===== src/rtl/rv_boot_pkg.sv =====
// Shared state encoding and word geometry for the boot loader.
package rv_boot_pkg;

   localparam int BYTES_PER_WORD = 4;

   typedef enum logic [2:0] {
      HDR_ADDR = 3'd0,
      HDR_CNT  = 3'd1,
      LOAD     = 3'd2,
      RELEASE  = 3'd3,
      START    = 3'd4,
      RUN      = 3'd5
   } boot_state_t;

endpackage


===== src/rtl/rv_byte_packer.sv =====
// Assembles little-endian bytes into 32-bit words; word/word_done are combinational on the 4th byte.
// No backpressure of its own: it takes a byte whenever accept is high.
module rv_byte_packer (
   input  logic        clock,
   input  logic        reset,
   input  logic        clear,
   input  logic        accept,
   input  logic [7:0]  byte_data,
   output logic [31:0] word,
   output logic        word_done
);

   logic [1:0]  byte_cnt;
   logic [23:0] low_bytes;

   always_ff @(posedge clock or negedge reset) begin
      if (!reset) begin
         byte_cnt  <= 2'd0;
         low_bytes <= 24'd0;
      end else if (clear) begin
         byte_cnt  <= 2'd0;
      end else if (accept) begin
         byte_cnt <= byte_cnt + 2'd1;
         case (byte_cnt)
            2'd0:    low_bytes[7:0]   <= byte_data;
            2'd1:    low_bytes[15:8]  <= byte_data;
            2'd2:    low_bytes[23:16] <= byte_data;
            default: ;
         endcase
      end
   end

   // Top byte bypasses storage so the full word is ready the cycle it arrives.
   assign word      = {byte_data, low_bytes};
   assign word_done = accept && (byte_cnt == 2'd3);

endmodule


===== src/rtl/rv_boot_loader.sv =====
// Loads a header+payload byte stream into instruction memory, then releases and starts the core.
// Write lands 1 cycle after the 4th byte; memory never stalls, in_ready drops outside header/load.
import rv_boot_pkg::*;

module rv_boot_loader #(
   parameter int DATA_WIDTH   = 32,
   parameter int ADDRESS_BITS = 20,
   parameter int CNT_BITS     = 18
) (
   input  logic                    clock,
   input  logic                    reset,
   input  logic                    in_valid,
   input  logic [7:0]              in_data,
   output logic                    in_ready,
   input  logic                    reboot,
   output logic                    imem_we,
   output logic [ADDRESS_BITS-1:0] imem_addr,
   output logic [DATA_WIDTH-1:0]   imem_wdata,
   output logic                    core_reset,
   output logic                    core_start,
   output logic [ADDRESS_BITS-1:0] prog_address,
   output logic                    busy
);

   boot_state_t             state, state_nxt;
   logic                    rdy_en;
   logic [ADDRESS_BITS-1:0] load_ptr;
   logic [CNT_BITS-1:0]     remaining;
   logic [31:0]             word;
   logic                    word_done;
   logic                    accept;
   logic                    pack_clear;

   // LOAD with nothing remaining is the cycle the last write is on the bus; stop taking bytes.
   assign in_ready = rdy_en && ((state == HDR_ADDR) || (state == HDR_CNT) ||
                                ((state == LOAD) && (remaining != '0)));
   assign accept   = in_valid && in_ready;

   rv_byte_packer u_packer (
      .clock     (clock),
      .reset     (reset),
      .clear     (pack_clear),
      .accept    (accept),
      .byte_data (in_data),
      .word      (word),
      .word_done (word_done)
   );

   always_ff @(posedge clock or negedge reset) begin
      if (!reset) state <= HDR_ADDR;
      else        state <= state_nxt;
   end

   always_comb begin
      state_nxt  = state;
      core_reset = 1'b1;
      core_start = 1'b0;
      busy       = 1'b1;
      pack_clear = 1'b0;
      case (state)
         HDR_ADDR: if (word_done) state_nxt = HDR_CNT;
         HDR_CNT:  if (word_done) state_nxt = (word[CNT_BITS-1:0] == '0) ? RELEASE : LOAD;
         LOAD:     if (remaining == '0) state_nxt = RELEASE;
         RELEASE: begin
            core_reset = 1'b0;
            state_nxt  = START;
         end
         START: begin
            core_reset = 1'b0;
            core_start = 1'b1;
            state_nxt  = RUN;
         end
         RUN: begin
            core_reset = 1'b0;
            busy       = 1'b0;
            if (reboot) begin
               state_nxt  = HDR_ADDR;
               pack_clear = 1'b1;
            end
         end
         default: state_nxt = HDR_ADDR;
      endcase
   end

   always_ff @(posedge clock or negedge reset) begin
      if (!reset) begin
         rdy_en       <= 1'b0;
         load_ptr     <= '0;
         remaining    <= '0;
         prog_address <= '0;
         imem_we      <= 1'b0;
         imem_addr    <= '0;
         imem_wdata   <= '0;
      end else begin
         rdy_en  <= 1'b1;
         imem_we <= 1'b0;
         if (word_done) begin
            case (state)
               HDR_ADDR: begin
                  prog_address <= {word[ADDRESS_BITS-1:2], 2'b00};
                  load_ptr     <= {word[ADDRESS_BITS-1:2], 2'b00};
               end
               HDR_CNT: remaining <= word[CNT_BITS-1:0];
               LOAD: begin
                  imem_we    <= 1'b1;
                  imem_addr  <= load_ptr;
                  imem_wdata <= word;
                  load_ptr   <= load_ptr + ADDRESS_BITS'(BYTES_PER_WORD);
                  remaining  <= remaining - CNT_BITS'(1);
               end
               default: ;
            endcase
         end
      end
   end

endmodule


===== config.mk =====
export PLATFORM = asap7
export DESIGN_NAME = rv_boot_loader
export DESIGN_NICKNAME = d
export VERILOG_FILES = /design/src/rtl/rv_boot_pkg.sv /design/src/rtl/rv_byte_packer.sv /design/src/rtl/rv_boot_loader.sv
export SDC_FILE = /design/constraint.sdc
export NUM_CORES = 1
export LEC_CHECK = 0
export ABC_AREA = 0
export BUFFER_PORTS_ARGS = -buffer_cell BUFx2_ASAP7_75t_R
export CORE_UTILIZATION = 50
export CORNER = TC
export CTS_CLUSTER_SIZE = 8
export DETAILED_ROUTE_END_ITERATION = 16
export PLACE_DENSITY = 0.78
export SYNTH_ARGS = -nofsm -noshare
export SYNTH_HDL_FRONTEND = slang
export SYNTH_SLANG_ARGS = --single-unit

===== constraint.sdc =====
# times in ps, capacitances in fF
create_clock -name clock -period 445 [get_ports clock]
set_clock_uncertainty 15 [all_clocks]
set_input_delay 111.25 -clock clock [delete_from_list [all_inputs] [get_ports clock]]
set_output_delay 111.25 -clock clock [all_outputs]
set_load 2 [all_outputs]

==> results of run 1 <==
==> cells in the final DEF (no fill, tap or decap), types with 5 or more instances in the layout <==
cell / netlist / routed
AND2x2_ASAP7_75t_R: 12 / 12
AND3x1_ASAP7_75t_R: 43 / 43
AND4x1_ASAP7_75t_R: 15 / 13
AO211x2_ASAP7_75t_R: 9 / 9
AO21x1_ASAP7_75t_R: 82 / 81
AO22x1_ASAP7_75t_R: 8 / 8
AOI21x1_ASAP7_75t_R: 23 / 23
AOI22x1_ASAP7_75t_R: 5 / 5
BUFx10_ASAP7_75t_R: 0 / 17
BUFx2_ASAP7_75t_R: 44 / 84
BUFx3_ASAP7_75t_R: 9 / 24
DFFASRHQNx1_ASAP7_75t_R: 135 / 135
INVx1_ASAP7_75t_R: 114 / 114
NAND2x1_ASAP7_75t_R: 29 / 28
NOR2x1_ASAP7_75t_R: 10 / 10
OA211x2_ASAP7_75t_R: 13 / 13
OA21x2_ASAP7_75t_R: 81 / 81
OAI21x1_ASAP7_75t_R: 10 / 10
OAI22x1_ASAP7_75t_R: 22 / 22
OR2x2_ASAP7_75t_R: 7 / 7
OR3x1_ASAP7_75t_R: 25 / 25
OR4x1_ASAP7_75t_R: 10 / 10
TIEHIx1_ASAP7_75t_R: 1 / 136
==> layer usage <==
metal | up-vias | part of all wire | global-route usage | wire (um)
M1 | 2783 | - | - | -
M2 | 4337 | 0.34 | 0.249 | 781
M3 | 625 | 0.49 | 0.201 | 1120
M4 | 88 | 0.12 | 0.0288 | 283
M5 | 0 | 0.036 | 0.0319 | 82
M6 | 0 | 0 | 0 | 0
M7 | - | 0 | 0 | 0
==> worst paths after layout <==
| check | startpoint | end | slack (ps) | depth (start not counted) |
|---|---|---|---|---|
| worst max-delay path | remaining[2] | in_ready | 10 | 5 |
| worst min-delay path | reset | imem_we | 27 | 1 |
| worst max register to register | remaining[10] | u_packer.low_bytes[0] | 44 | 6 |
| worst min register to register | imem_addr[9] | imem_addr[9] | 42 | 1 |
| max in group asynchronous | reset | remaining[15] | 262 | 2 |
| min in group clock | imem_addr[9] | imem_addr[9] | 42 | 1 |
==> where the power goes <==
part / switching [uW] / internal (uW) / leakage [uW]
clock: 168 / 187 / 0.00712
combinational: 384 / 344 / 0.0607
sequential: 130 / 553 / 0.0228
total: 682 / 1080 / 0.0906
==> logic make-up (layout without fill, tap and decap cells) <==
kind of cell              Yosys count  after routing
buffers and inverters             168            258
and+or+nand+nor                   164            164
AOI/OAI and AO/OA                 259            259
xor gates and xnor gates            1              1
DFF                               135            135
other                               2            140
==> registers in the layout, summed over array words and instances (netlist names) <==
name,cells
imem_wdata,32
u_packer.low_bytes,24
imem_addr,18
load_ptr,18
prog_address,18
remaining,18
state,3
u_packer.byte_cnt,2
imem_we,1
rdy_en,1
==> cell type report <==
type | instances | area, um^2 | share of cell area
Clock buffer | 19 | 3.65 | 0.0293
Clock inverter | 13 | 2.00 | 0.0160
Inverter | 114 | 4.99 | 0.0400
Multi-Input combinational cell | 424 | 44.7 | 0.359
Sequential cell | 135 | 51.2 | 0.411
Tap cell | 106 | 3.09 | 0.0248
Tie cell | 140 | 6.12 | 0.0492
Timing Repair Buffer | 112 | 8.84 | 0.0709
==> metrics by stage <==
step / instances / total power, uW
after floorplan: 867 / 1230
after global placement: 1020 / 1380
after detailed placement: 1020 / 1390
after CTS: 1057 / 1750
after global routing: 1063 / 1820
final: 1063 / 1770
==> critical path, cell delays in order, from the launching register on <==
cell	delay, ps
DFFASRHQNx1_ASAP7_75t_R	64
AND4x2_ASAP7_75t_R	48
AND5x2_ASAP7_75t_R	47
AO21x2_ASAP7_75t_R	29
AOI21x1_ASAP7_75t_R	10
BUFx2_ASAP7_75t_R	24
==> timing repair <==
action	in CTS	in global routing
endpoints found under the setup margin	1	1
setup buffers	5	6
resized for setup	3	2
pin swaps	1	1
cloned	0	0
==> flow_summary.rst, run 1 <==
.. list-table::
   :header-rows: 1

   * - Metric
     - Value
   * - Number of warnings issued by yosys
     - 1
   * - Maximum number of pins on one net before global-route repair
     - 52
   * - Total die area
     - about 270 um^2
   * - Worst Path Arrival
     - about 310 ps
   * - Number of buffers on the longest clock path
     - 2
   * - Syn avg cell area
     - around 0.14 um^2
   * - Most frequent cells after synthesis
     - DFFASRHQNx1_ASAP7_75t_R (135), INVx1_ASAP7_75t_R (114), AO21x1_ASAP7_75t_R (82)
   * - Net count of the finished layout
     - 956
   * - Result of the run
     - finished clean
   * - Lkg Pwr
     - 0.0906 uW
   * - Number of antenna-violating nets in the routed design
     - 0
   * - Antenna diodes
     - 0
   * - Average routed wire per standard cell
     - 2.13 um
   * - Register area share after synthesis
     - 0.488
   * - Worst-case setup margin in the final layout
     - between 9 and 10 ps
   * - Peak Freq
     - approximately 2300 MHz
   * - Cells after synthesis
     - approximately 730
   * - CTS HTree Levels
     - 4
   * - Number of rows in the core area
     - 53
   * - Worst Hold Slack
     - ~27 ps
   * - Post-route cell area
     - 125 um^2
   * - Cell types with the largest area share after synthesis
     - DFFASRHQNx1_ASAP7_75t_R (49%), OA21x2_ASAP7_75t_R (7.9%), AO21x1_ASAP7_75t_R (6.8%)
   * - Global-route wire length before repair
     - 3.57 mm
   * - Layout-stage area growth over the synthesis result
     - 18.8%
   * - Clock Sink Count
     - 135
   * - Sort of element at the end of the critical path
     - output port
   * - Fillcell total
     - 1030
   * - GR Util All Layers
     - 0.104
   * - Share of the clock period used by the worst path
     - 0.978
   * - Initial core utilization
     - 0.508
   * - Worst-path clk slew
     - about 16 ps
   * - Routed vias/inst
     - roughly 7.4
   * - Required time worst endpoint
     - 319 ps
   * - Compound-cell area share of the yosys netlist
     - 0.274
   * - Routability-driven placement congestion ratio
     - between 0.5 and 0.6
   * - Area share of fa/ha/maj cells after synthesis
     - 0
   * - Dominant cell by count in the synthesized netlist
     - DFFASRHQNx1_ASAP7_75t_R
   * - CTS tree
     - built
   * - Number of unique standard cell types used by synthesis
     - 34
   * - TritonRoute pass-1 iters
     - 4
   * - Share of synthesized cell area in and, or, nand and nor gates
     - 0.148
   * - Power density over the cells
     - ~14000 nW/um^2
   * - Final period demand of the worst path
     - between 400 and 500 ps
   * - Y dimension of the die
     - 16.5 um
   * - Largest fanout on the critical path
     - 5
   * - CTS Buf Count
     - 17
   * - Drt initial violations
     - between 300 and 400
   * - Hold-fix buffers at CTS
     - 0
   * - Classification of the worst-slack hold path
     - in -> async
   * - Post-synthesis share of cell area spent on xor and xnor gates
     - 0.00153
   * - Core box area
     - about 210 um^2
   * - Combinational family with the most area after synthesis
     - compound AO/OA/AOI/OAI gates
   * - # DRC
     - 0
   * - Final number of setup-violating endpoints
     - 0
   * - Finished Core Util
     - 0.604
   * - Post-placement worst setup slack
     - around 56 ps
   * - Path type of the worst setup path
     - reg -> out
   * - Fraction of final layout cells with drive strength greater than 1
     - 0.295
   * - Total via count in the routed design
     - roughly 8000
   * - Die span in x
     - between 15 and 20 um
   * - Remaining global-route overflow
     - 0
   * - Count of state elements after synthesis
     - about 140
   * - Detail Placement HPWL
     - 1.57 mm
   * - Number of global-route vias before repair
     - approximately 6900
   * - Clock latency on the worst-skew pair
     - roughly 84 ps
   * - Cell type with the largest total area after synthesis
     - DFFASRHQNx1_ASAP7_75t_R
   * - Number of buffers inserted by port buffering
     - 84
   * - Fraction of post-synthesis cell area in the top cell type by area
     - 0.488
   * - Relative max-transition margin
     - 0.487
   * - Number of max-capacitance violations reported
     - 0
   * - Number of ports placed on the die boundary
     - between 80 and 90
   * - Area of the mapped netlist
     - between 100 and 150 um^2
   * - Worst slew pin tran
     - 164 ps
   * - Final number of max-transition violations
     - 0
   * - Hold violation count in the final report
     - 0
   * - Worst Setup Start Kind
     - flop
   * - Maximum VDD drop
     - ~0.0045 V
   * - Share of async-settable or async-resettable flops after synthesis
     - 1.00
   * - Clock Root Buffer
     - BUFx4_ASAP7_75t_R
   * - Final-layout setup total negative slack
     - 0 ps
   * - Top_reg_cell synth
     - DFFASRHQNx1_ASAP7_75t_R
   * - Post-Route WL
     - approximately 2.3 mm
   * - Cell Area, Placed
     - about 120 um^2
Note: power is estimated with default switching activity, not from simulation.
==> inputs of run 2 (changes only) <==
--- a/config.mk
+++ b/config.mk
@@ -7,11 +7,12 @@
 export LEC_CHECK = 0
 export ABC_AREA = 0
 export BUFFER_PORTS_ARGS = -buffer_cell BUFx2_ASAP7_75t_R
+export CORE_MARGIN = 1
 export CORE_UTILIZATION = 50
 export CORNER = TC
 export CTS_CLUSTER_SIZE = 8
 export DETAILED_ROUTE_END_ITERATION = 16
-export PLACE_DENSITY = 0.78
+export PLACE_DENSITY = 0.81
 export SYNTH_ARGS = -nofsm -noshare
 export SYNTH_HDL_FRONTEND = slang
 export SYNTH_SLANG_ARGS = --single-unit
==> run 2 against run 1 <==
  * Sequential share of layout area increased by 0.19 points
  * Clock power down 5%
  * Utilization down 0.28 points
  * Maximum frequency fell by 0.20%
  * Hold slack gained 9.0 ps
  * Non-clock buffer count increased by 4
  * Register-to-register slack is essentially flat
==> flow_summary.rst, run 2 (synthesized netlist as in run 1, its figures left out) <==
.. list-table::
   :header-rows: 1

   * - Metric
     - Value
   * - Core box area
     - 206 um^2 (unchanged)
   * - Classification of the worst-slack hold path
     - in -> async
   * - GR Util All Layers
     - 0.103 (-0.000542)
   * - Worst-path clk slew
     - 15 ps (about the same)
   * - Y dimension of the die
     - 16.5 um (unchanged)
   * - Sort of element at the end of the critical path
     - output port
   * - Die span in x
     - 16.5 um (unchanged)
   * - TritonRoute pass-1 iters
     - 4 (unchanged)
   * - Worst Path Arrival
     - 310 ps (about the same)
   * - Switching share of power
     - 0.379 (-0.00688)
   * - Detail Placement HPWL
     - 1.57 mm (+0.11%)
   * - Fraction of final layout cells with drive strength greater than 1
     - 0.297 (+0.00190)
   * - Clock latency on the worst-skew pair
     - 84 ps (about the same)
   * - Total die area
     - 272 um^2 (unchanged)
   * - Startpoint of the lowest-slack register-to-register path
     - state[2]
   * - Psw
     - 664 uW (-2.6%)
   * - Clock Root Buffer
     - BUFx4_ASAP7_75t_R
   * - Critical path cell sequence
     - AND4x2, AND3x1, AO21x2, AOI21x1, BUFx2
   * - Routability-driven placement congestion ratio
     - 0.590 (-0.67%)
   * - Relative max-transition margin
     - 0.491 (+0.00381)
   * - Required time worst endpoint
     - 319 ps (about the same)
   * - Largest registers
     - imem_wdata x32, u_packer.low_bytes x24
   * - Lkg Pwr
     - 0.0906 uW (about the same)
   * - Final number of setup-violating endpoints
     - 0 (unchanged)
   * - Average routed wire per standard cell
     - 2.10 um (-1.4%)
   * - Routed vias/inst
     - 7.25 (-1.7%)
   * - Clock Sink Count
     - 135 (unchanged)
   * - Peak per-stage delay on the critical path
     - 78 ps (+14 ps)
   * - Path type of the worst setup path
     - reg -> out
   * - Worst Setup Start Kind
     - flop
   * - Worst R2R Setup Slack
     - 44 ps (about the same)
   * - Post-placement worst setup slack
     - 49.9 ps (-6.32 ps)
   * - Final number of max-transition violations
     - 0 (unchanged)
   * - CTS Buf Count
     - 17 (unchanged)
   * - Cell Count Post-Placement
     - 1021 (+0.098%)
   * - Drt initial violations
     - 256 (-29%)
   * - Critical Path Slowest Stage Cell
     - DFFASRHQNx1_ASAP7_75t_R
   * - Fraction of power consumed by the clock network
     - 0.191 (-0.010)
   * - Fillcell total
     - 1039 (+0.87%)
   * - RSZ-0062 raised after global routing
     - no
   * - Layout-stage area growth over the synthesis result
     - 18.3%
   * - Number of antenna-violating nets in the routed design
     - 0 (unchanged)
   * - CTS HTree Levels
     - 4 (unchanged)
   * - Worst slew pin tran
     - 163 ps (-1.22 ps)
   * - Number of buffers inserted by port buffering
     - 84 (unchanged)
   * - Worst R2R Path Depth
     - 7 (+1)
   * - Number of buffers on the longest clock path
     - 2 (unchanged)
   * - Net count of the finished layout
     - 960 (+0.42%)
   * - Worst Path Buf+Inv
     - 1 (unchanged)
   * - Flip-flop count of the largest register after layout
     - 32 (unchanged)
   * - Endpoint of the most critical register-to-register path
     - remaining[0]
   * - P_int
     - 1090 uW (+0.27%)
   * - Number of global-route vias before repair
     - 6902 (-0.19%)
   * - Initial core utilization
     - 0.508 (unchanged)
   * - Power density over the cells
     - 14100 nW/um^2 (-0.39%)
   * - Global-route wire length before repair
     - 3.55 mm (-0.53%)
   * - # DRC
     - 0 (unchanged)
   * - Number of ports placed on the die boundary
     - 89 (unchanged)
   * - CTS tree
     - built
   * - Worst-case setup margin in the final layout
     - 8.78 ps (-0.852 ps)
   * - Sequential share of power
     - 0.389 (+0.002)
   * - Most frequent cells in the layout
     - TIEHIx1_ASAP7_75t_R (136), DFFASRHQNx1_ASAP7_75t_R (135), INVx1_ASAP7_75t_R (114), BUFx2_ASAP7_75t_R (87)
   * - Combinational group share of total power
     - 0.419 (+0.007)
   * - Antenna diodes
     - 0 (unchanged)
   * - Largest fanout on the critical path
     - 6 (+1)
   * - Number of max-capacitance violations reported
     - 0 (unchanged)
   * - Share of the clock period used by the worst path
     - 0.980 (+0.00191)
   * - Post-Route WL
     - 2.24 mm (-1.0%)
   * - Maximum number of pins on one net before global-route repair
     - 59 (+13%)
   * - Commonest non-fill, non-tap cell in the layout
     - TIEHIx1_ASAP7_75t_R
   * - Remaining global-route overflow
     - 0 (unchanged)
   * - Total via count in the routed design
     - 7732 (-1.3%)
   * - Final-layout setup total negative slack
     - 0 ps (unchanged)
   * - Result of the run
     - finished clean
   * - Register with the most flip-flops
     - imem_wdata
   * - Fin cells
     - 1067 (+0.38%)
   * - Maximum VDD drop
     - 0.00401 V (-10%)
   * - Number of rows in the core area
     - 53 (unchanged)
   * - Hold-fix buffers at CTS
     - 0 (unchanged)
   * - CP top delay family
     - simple AND/OR/NAND/NOR gates
   * - Peak Freq
     - 2290 MHz (-0.20%)
   * - Hold violation count in the final report
     - 0 (unchanged)
   * - Final period demand of the worst path
     - 436 ps (+0.852 ps)
## run 2: power by group through the flow
| stage | clock (uW) | combinational, uW | sequential (uW) |
|---|---|---|---|
| after floorplan | 0 | 562 | 667 |
| after global placement | 0 | 682 | 697 |
| final | 335 | 734 | 682 |
| after detailed placement | 0 | 689 | 697 |
| after CTS | 336 | 717 | 681 |
| after global routing | 348 | 767 | 690 |
## run 2: layout make-up
class | instances | area, um^2 | area share
flip-flops and latches | 135 | 51.2 | 0.413
multi-input cells | 424 | 44.7 | 0.360
repair buffers | 116 | 9.24 | 0.0745
tie cells | 140 | 6.12 | 0.0494
inverters | 114 | 4.99 | 0.0402
clock buffers | 22 | 3.83 | 0.0309
well taps | 106 | 3.09 | 0.0249
clock inverters | 10 | 0.889 | 0.00717
## run 2: worst reg2reg max path, stage delays in order, from the launching register on
cell and delay (ps):
DFFASRHQNx1_ASAP7_75t_R 63, BUFx3_ASAP7_75t_R 31, NAND2x1_ASAP7_75t_R 32, OR2x2_ASAP7_75t_R 34, BUFx3_ASAP7_75t_R 31, OAI21x1_ASAP7_75t_R 54
NAND2x2_ASAP7_75t_R 86, AOI211x1_ASAP7_75t_R 45
## run 2: layer usage
metal	part of all wire	wire length (um)	vias to the layer above	GRT usage
M4	0.15	331	73	0.0333
M5	0.037	84	2	0.0327
M7	0	0	-	0
M6	0	0	0	0
M3	0.48	1080	664	0.194
M1	-	-	2791	-
M2	0.33	750	4202	0.249
## run 2: through the flow
step | hold WS [ps] | area [um^2] | total power, uW | utilization
after floorplan | 40.2 | 111 | 1230 | -
after global placement | 42.8 | 118 | 1380 | 0.571
after detailed placement | 43.0 | 118 | 1390 | 0.571
after CTS | 38.9 | 123 | 1730 | 0.598
after global routing | 37.6 | 124 | 1800 | 0.601
final | 35.6 | 124 | 1750 | 0.601
## run 2: what timing repair did
action | in CTS | in global routing
setup endpoints to repair | 1 | 1
pin swaps | 0 | 2
setup buffers | 7 | 7
resized for setup | 3 | 1
## run 2: worst max-delay path by stage
stage	start	endpoint	slack (ps)	cells past startpoint
3_3_place_gp	remaining[0]	in_ready	56	5
4_1_cts	state[0]	in_ready	4	5
5_1_grt	state[2]	in_ready	0.3	6
2_1_floorplan	remaining[0]	in_ready	93	4
3_5_place_dp	state[0]	remaining[0]	50	6
6_report	remaining[12]	in_ready	9	5
==> inputs of run 3 (changes only) <==
--- a/config.mk
+++ b/config.mk
@@ -12,7 +12,7 @@
 export CORNER = TC
 export CTS_CLUSTER_SIZE = 8
 export DETAILED_ROUTE_END_ITERATION = 16
-export PLACE_DENSITY = 0.81
+export PLACE_DENSITY = 0.73
 export SYNTH_ARGS = -nofsm -noshare
 export SYNTH_HDL_FRONTEND = slang
 export SYNTH_SLANG_ARGS = --single-unit
==> run 3 against run 2 <==
  * Die area stayed put
  * Cell area down 0.20%
  * Non-clock buffer count fell by 5
  * Sequential share of layout area grew 0.082 points
  * Setup slack lost 0.63 ps
  * Utilization shrank 0.12 points
  * Hold slack better by 0.36 ps
  * Total power hardly changed
  * Register-to-register slack better by 9 ps
  * Critical path depth unchanged
  * Critical path type unchanged
  * Largest cell class unchanged
==> flow_summary.rst, run 3 (synthesized netlist as in run 1, its figures left out) <==
.. list-table::
   :header-rows: 1

   * - Metric
     - Value
   * - Hold violation count in the final report
     - 0 (unchanged)
   * - Worst Setup Start Kind
     - flop
   * - Required time worst endpoint
     - 319 ps (about the same)
   * - Endpoint of the most critical register-to-register path
     - remaining[0]
   * - Share of the clock period used by the worst path
     - 0.982 (+0.00143)
   * - Power density over the cells
     - 14100 nW/um^2 (+0.23%)
   * - Path type of the worst setup path
     - reg -> out
   * - Crit path launch
     - remaining[3]
   * - TritonRoute pass-1 iters
     - 4 (unchanged)
   * - Most frequent cells in the layout
     - TIEHIx1_ASAP7_75t_R (136), DFFASRHQNx1_ASAP7_75t_R (135), INVx1_ASAP7_75t_R (114), BUFx2_ASAP7_75t_R (83)
   * - Number of antenna-violating nets in the routed design
     - 0 (unchanged)
   * - # DRC
     - 0 (unchanged)
   * - Largest fanout on the critical path
     - 5 (-1)
   * - Maximum VDD drop
     - 0.00477 V (+19%)
   * - RSZ-0062 raised after global routing
     - no
   * - Clock Root Buffer
     - BUFx4_ASAP7_75t_R
   * - Worst R2R Setup Slack
     - 53 ps (+9 ps)
   * - Maximum number of pins on one net before global-route repair
     - 55 (-6.8%)
   * - CTS Buf Count
     - 17 (unchanged)
   * - Sequential share of power
     - 0.390 (about the same)
   * - Worst-path clk slew
     - 16 ps (about the same)
   * - Layout-stage area growth over the synthesis result
     - 18.1%
   * - Combinational group share of total power
     - 0.411 (-0.008)
   * - Number of max-capacitance violations reported
     - 0 (unchanged)
   * - Number of rows in the core area
     - 53 (unchanged)
   * - Routability-driven placement congestion ratio
     - 0.586 (-0.59%)
   * - Result of the run
     - finished clean
   * - Power Total
     - 1750 uW (about the same)
   * - Detail Placement HPWL
     - 1.60 mm (+2.3%)
   * - CTS HTree Levels
     - 4 (unchanged)
   * - Drt initial violations
     - 302 (+18%)
   * - Worst R2R Path Depth
     - 6 (-1)
   * - Net count of the finished layout
     - 955 (-0.52%)
   * - Hold-fix buffers at CTS
     - 0 (unchanged)
   * - Cell Area, Placed
     - 118 um^2 (about the same)
   * - Flip-flop count of the largest register after layout
     - 32 (unchanged)
   * - Number of global-route vias before repair
     - 6949 (+0.68%)
   * - Register with the most flip-flops
     - imem_wdata
   * - Global-route wire length before repair
     - 3.61 mm (+1.5%)
   * - Largest registers
     - imem_wdata x32, u_packer.low_bytes x24
   * - Peak Freq
     - 2290 MHz (-0.15%)
   * - Worst slew pin tran
     - 163 ps (+0.232 ps)
   * - Commonest non-fill, non-tap cell in the layout
     - TIEHIx1_ASAP7_75t_R
   * - Post-Route WL
     - 2.31 mm (+2.8%)
   * - Antenna diodes
     - 0 (unchanged)
   * - Y dimension of the die
     - 16.5 um (unchanged)
   * - Remaining global-route overflow
     - 0 (unchanged)
   * - Switching share of power
     - 0.378 (-0.00167)
   * - Number of buffers on the longest clock path
     - 2 (unchanged)
   * - Number of buffers inserted by port buffering
     - 84 (unchanged)
   * - Final period demand of the worst path
     - 437 ps (+0.634 ps)
   * - Core box area
     - 206 um^2 (unchanged)
   * - Die span in x
     - 16.5 um (unchanged)
   * - Total die area
     - 272 um^2 (unchanged)
   * - Final number of setup-violating endpoints
     - 0 (unchanged)
   * - Final number of max-transition violations
     - 0 (unchanged)
   * - Total via count in the routed design
     - 7752 (+0.26%)
   * - Startpoint of the lowest-slack register-to-register path
     - remaining[10]
   * - Sort of element at the end of the critical path
     - output port
   * - Classification of the worst-slack hold path
     - in -> async
   * - Fraction of final layout cells with drive strength greater than 1
     - 0.291 (-0.00516)
   * - Fillcell total
     - 1146 (+10%)
   * - Psw
     - 661 uW (-0.41%)
   * - Average routed wire per standard cell
     - 2.18 um (+3.4%)
   * - Fraction of power consumed by the clock network
     - 0.199 (+0.008)
   * - Routed vias/inst
     - 7.31 (+0.92%)
   * - Relative max-transition margin
     - 0.490 (-0.000725)
   * - Post-route cell area
     - 124 um^2 (-0.20%)
   * - Final-layout setup total negative slack
     - 0 ps (unchanged)
   * - P_int
     - 1090 uW (+0.30%)
   * - Worst Path Arrival
     - 311 ps (about the same)
   * - Initial core utilization
     - 0.508 (unchanged)
   * - GR Util All Layers
     - 0.106 (+0.00266)
   * - CTS tree
     - built
   * - Number of ports placed on the die boundary
     - 89 (unchanged)
   * - Lkg Pwr
     - 0.0906 uW (about the same)
   * - Clock latency on the worst-skew pair
     - 84 ps (about the same)
   * - Clock Sink Count
     - 135 (unchanged)
-- run 3: power groups by stage --
| stage | combinational [uW] | sequential [uW] | clock, uW |
|---|---|---|---|
| 3_5_place_dp | 693 | 697 | 0 |
| 4_1_cts | 719 | 681 | 351 |
| 3_3_place_gp | 687 | 696 | 0 |
| 5_1_grt | 756 | 691 | 363 |
| 6_report | 720 | 683 | 349 |
| 2_1_floorplan | 562 | 667 | 0 |
-- run 3: worst max-delay path by stage --
stage,to,slack (ps),cells after the start
2_1_floorplan,in_ready,93,4
3_3_place_gp,in_ready,55,5
6_report,in_ready,8,5
3_5_place_dp,in_ready,54,5
4_1_cts,in_ready,6,5
5_1_grt,in_ready,1,5
-- run 3: critical path, cell delays in order, from the launching register on --
cell,delay (ps)
DFFASRHQNx1_ASAP7_75t_R,65
AND4x2_ASAP7_75t_R,49
AND5x2_ASAP7_75t_R,47
AO21x2_ASAP7_75t_R,29
AOI21x1_ASAP7_75t_R,11
BUFx2_ASAP7_75t_R,26
-- run 3: per-stage QoR --
step                      setup WS, ps  utilization  hold WS, ps  cells
after global placement            55.1        0.572         43.0   1022
final                             8.15        0.600         36.0   1060
after detailed placement          54.3        0.572         42.8   1022
after global routing              1.04        0.600         35.2   1060
after CTS                         6.26        0.599         37.6   1059
after floorplan                   93.4            -         40.2    867
-- run 3: final cells by class --
type                    count  area, um^2  area share
inverters                 114        4.99      0.0403
well taps                 106        3.09      0.0250
flip-flops and latches    135        51.2       0.413
multi-input cells         424        44.7       0.361
repair buffers            111        8.81      0.0712
clock buffers              21        4.07      0.0329
tie cells                 140        6.12      0.0495
clock inverters             9       0.846     0.00683
-- run 3: timing repair --
| action | CTS | global route |
|---|---|---|
| cloned | 0 | 0 |
| gates resized for setup | 3 | 1 |
| endpoints found under the setup margin | 1 | 1 |
| pin swaps | 1 | 0 |
| setup buffers | 7 | 1 |
-- run 3: layer usage --
| layer | GRT usage | up-vias | routed length [um] |
|---|---|---|---|
| M1 | - | 2779 | - |
| M7 | 0 | - | 0 |
| M2 | 0.258 | 4310 | 822 |
| M5 | 0.0334 | 0 | 82 |
| M4 | 0.0249 | 72 | 275 |
| M6 | 0 | 0 | 0 |
| M3 | 0.204 | 591 | 1130 |
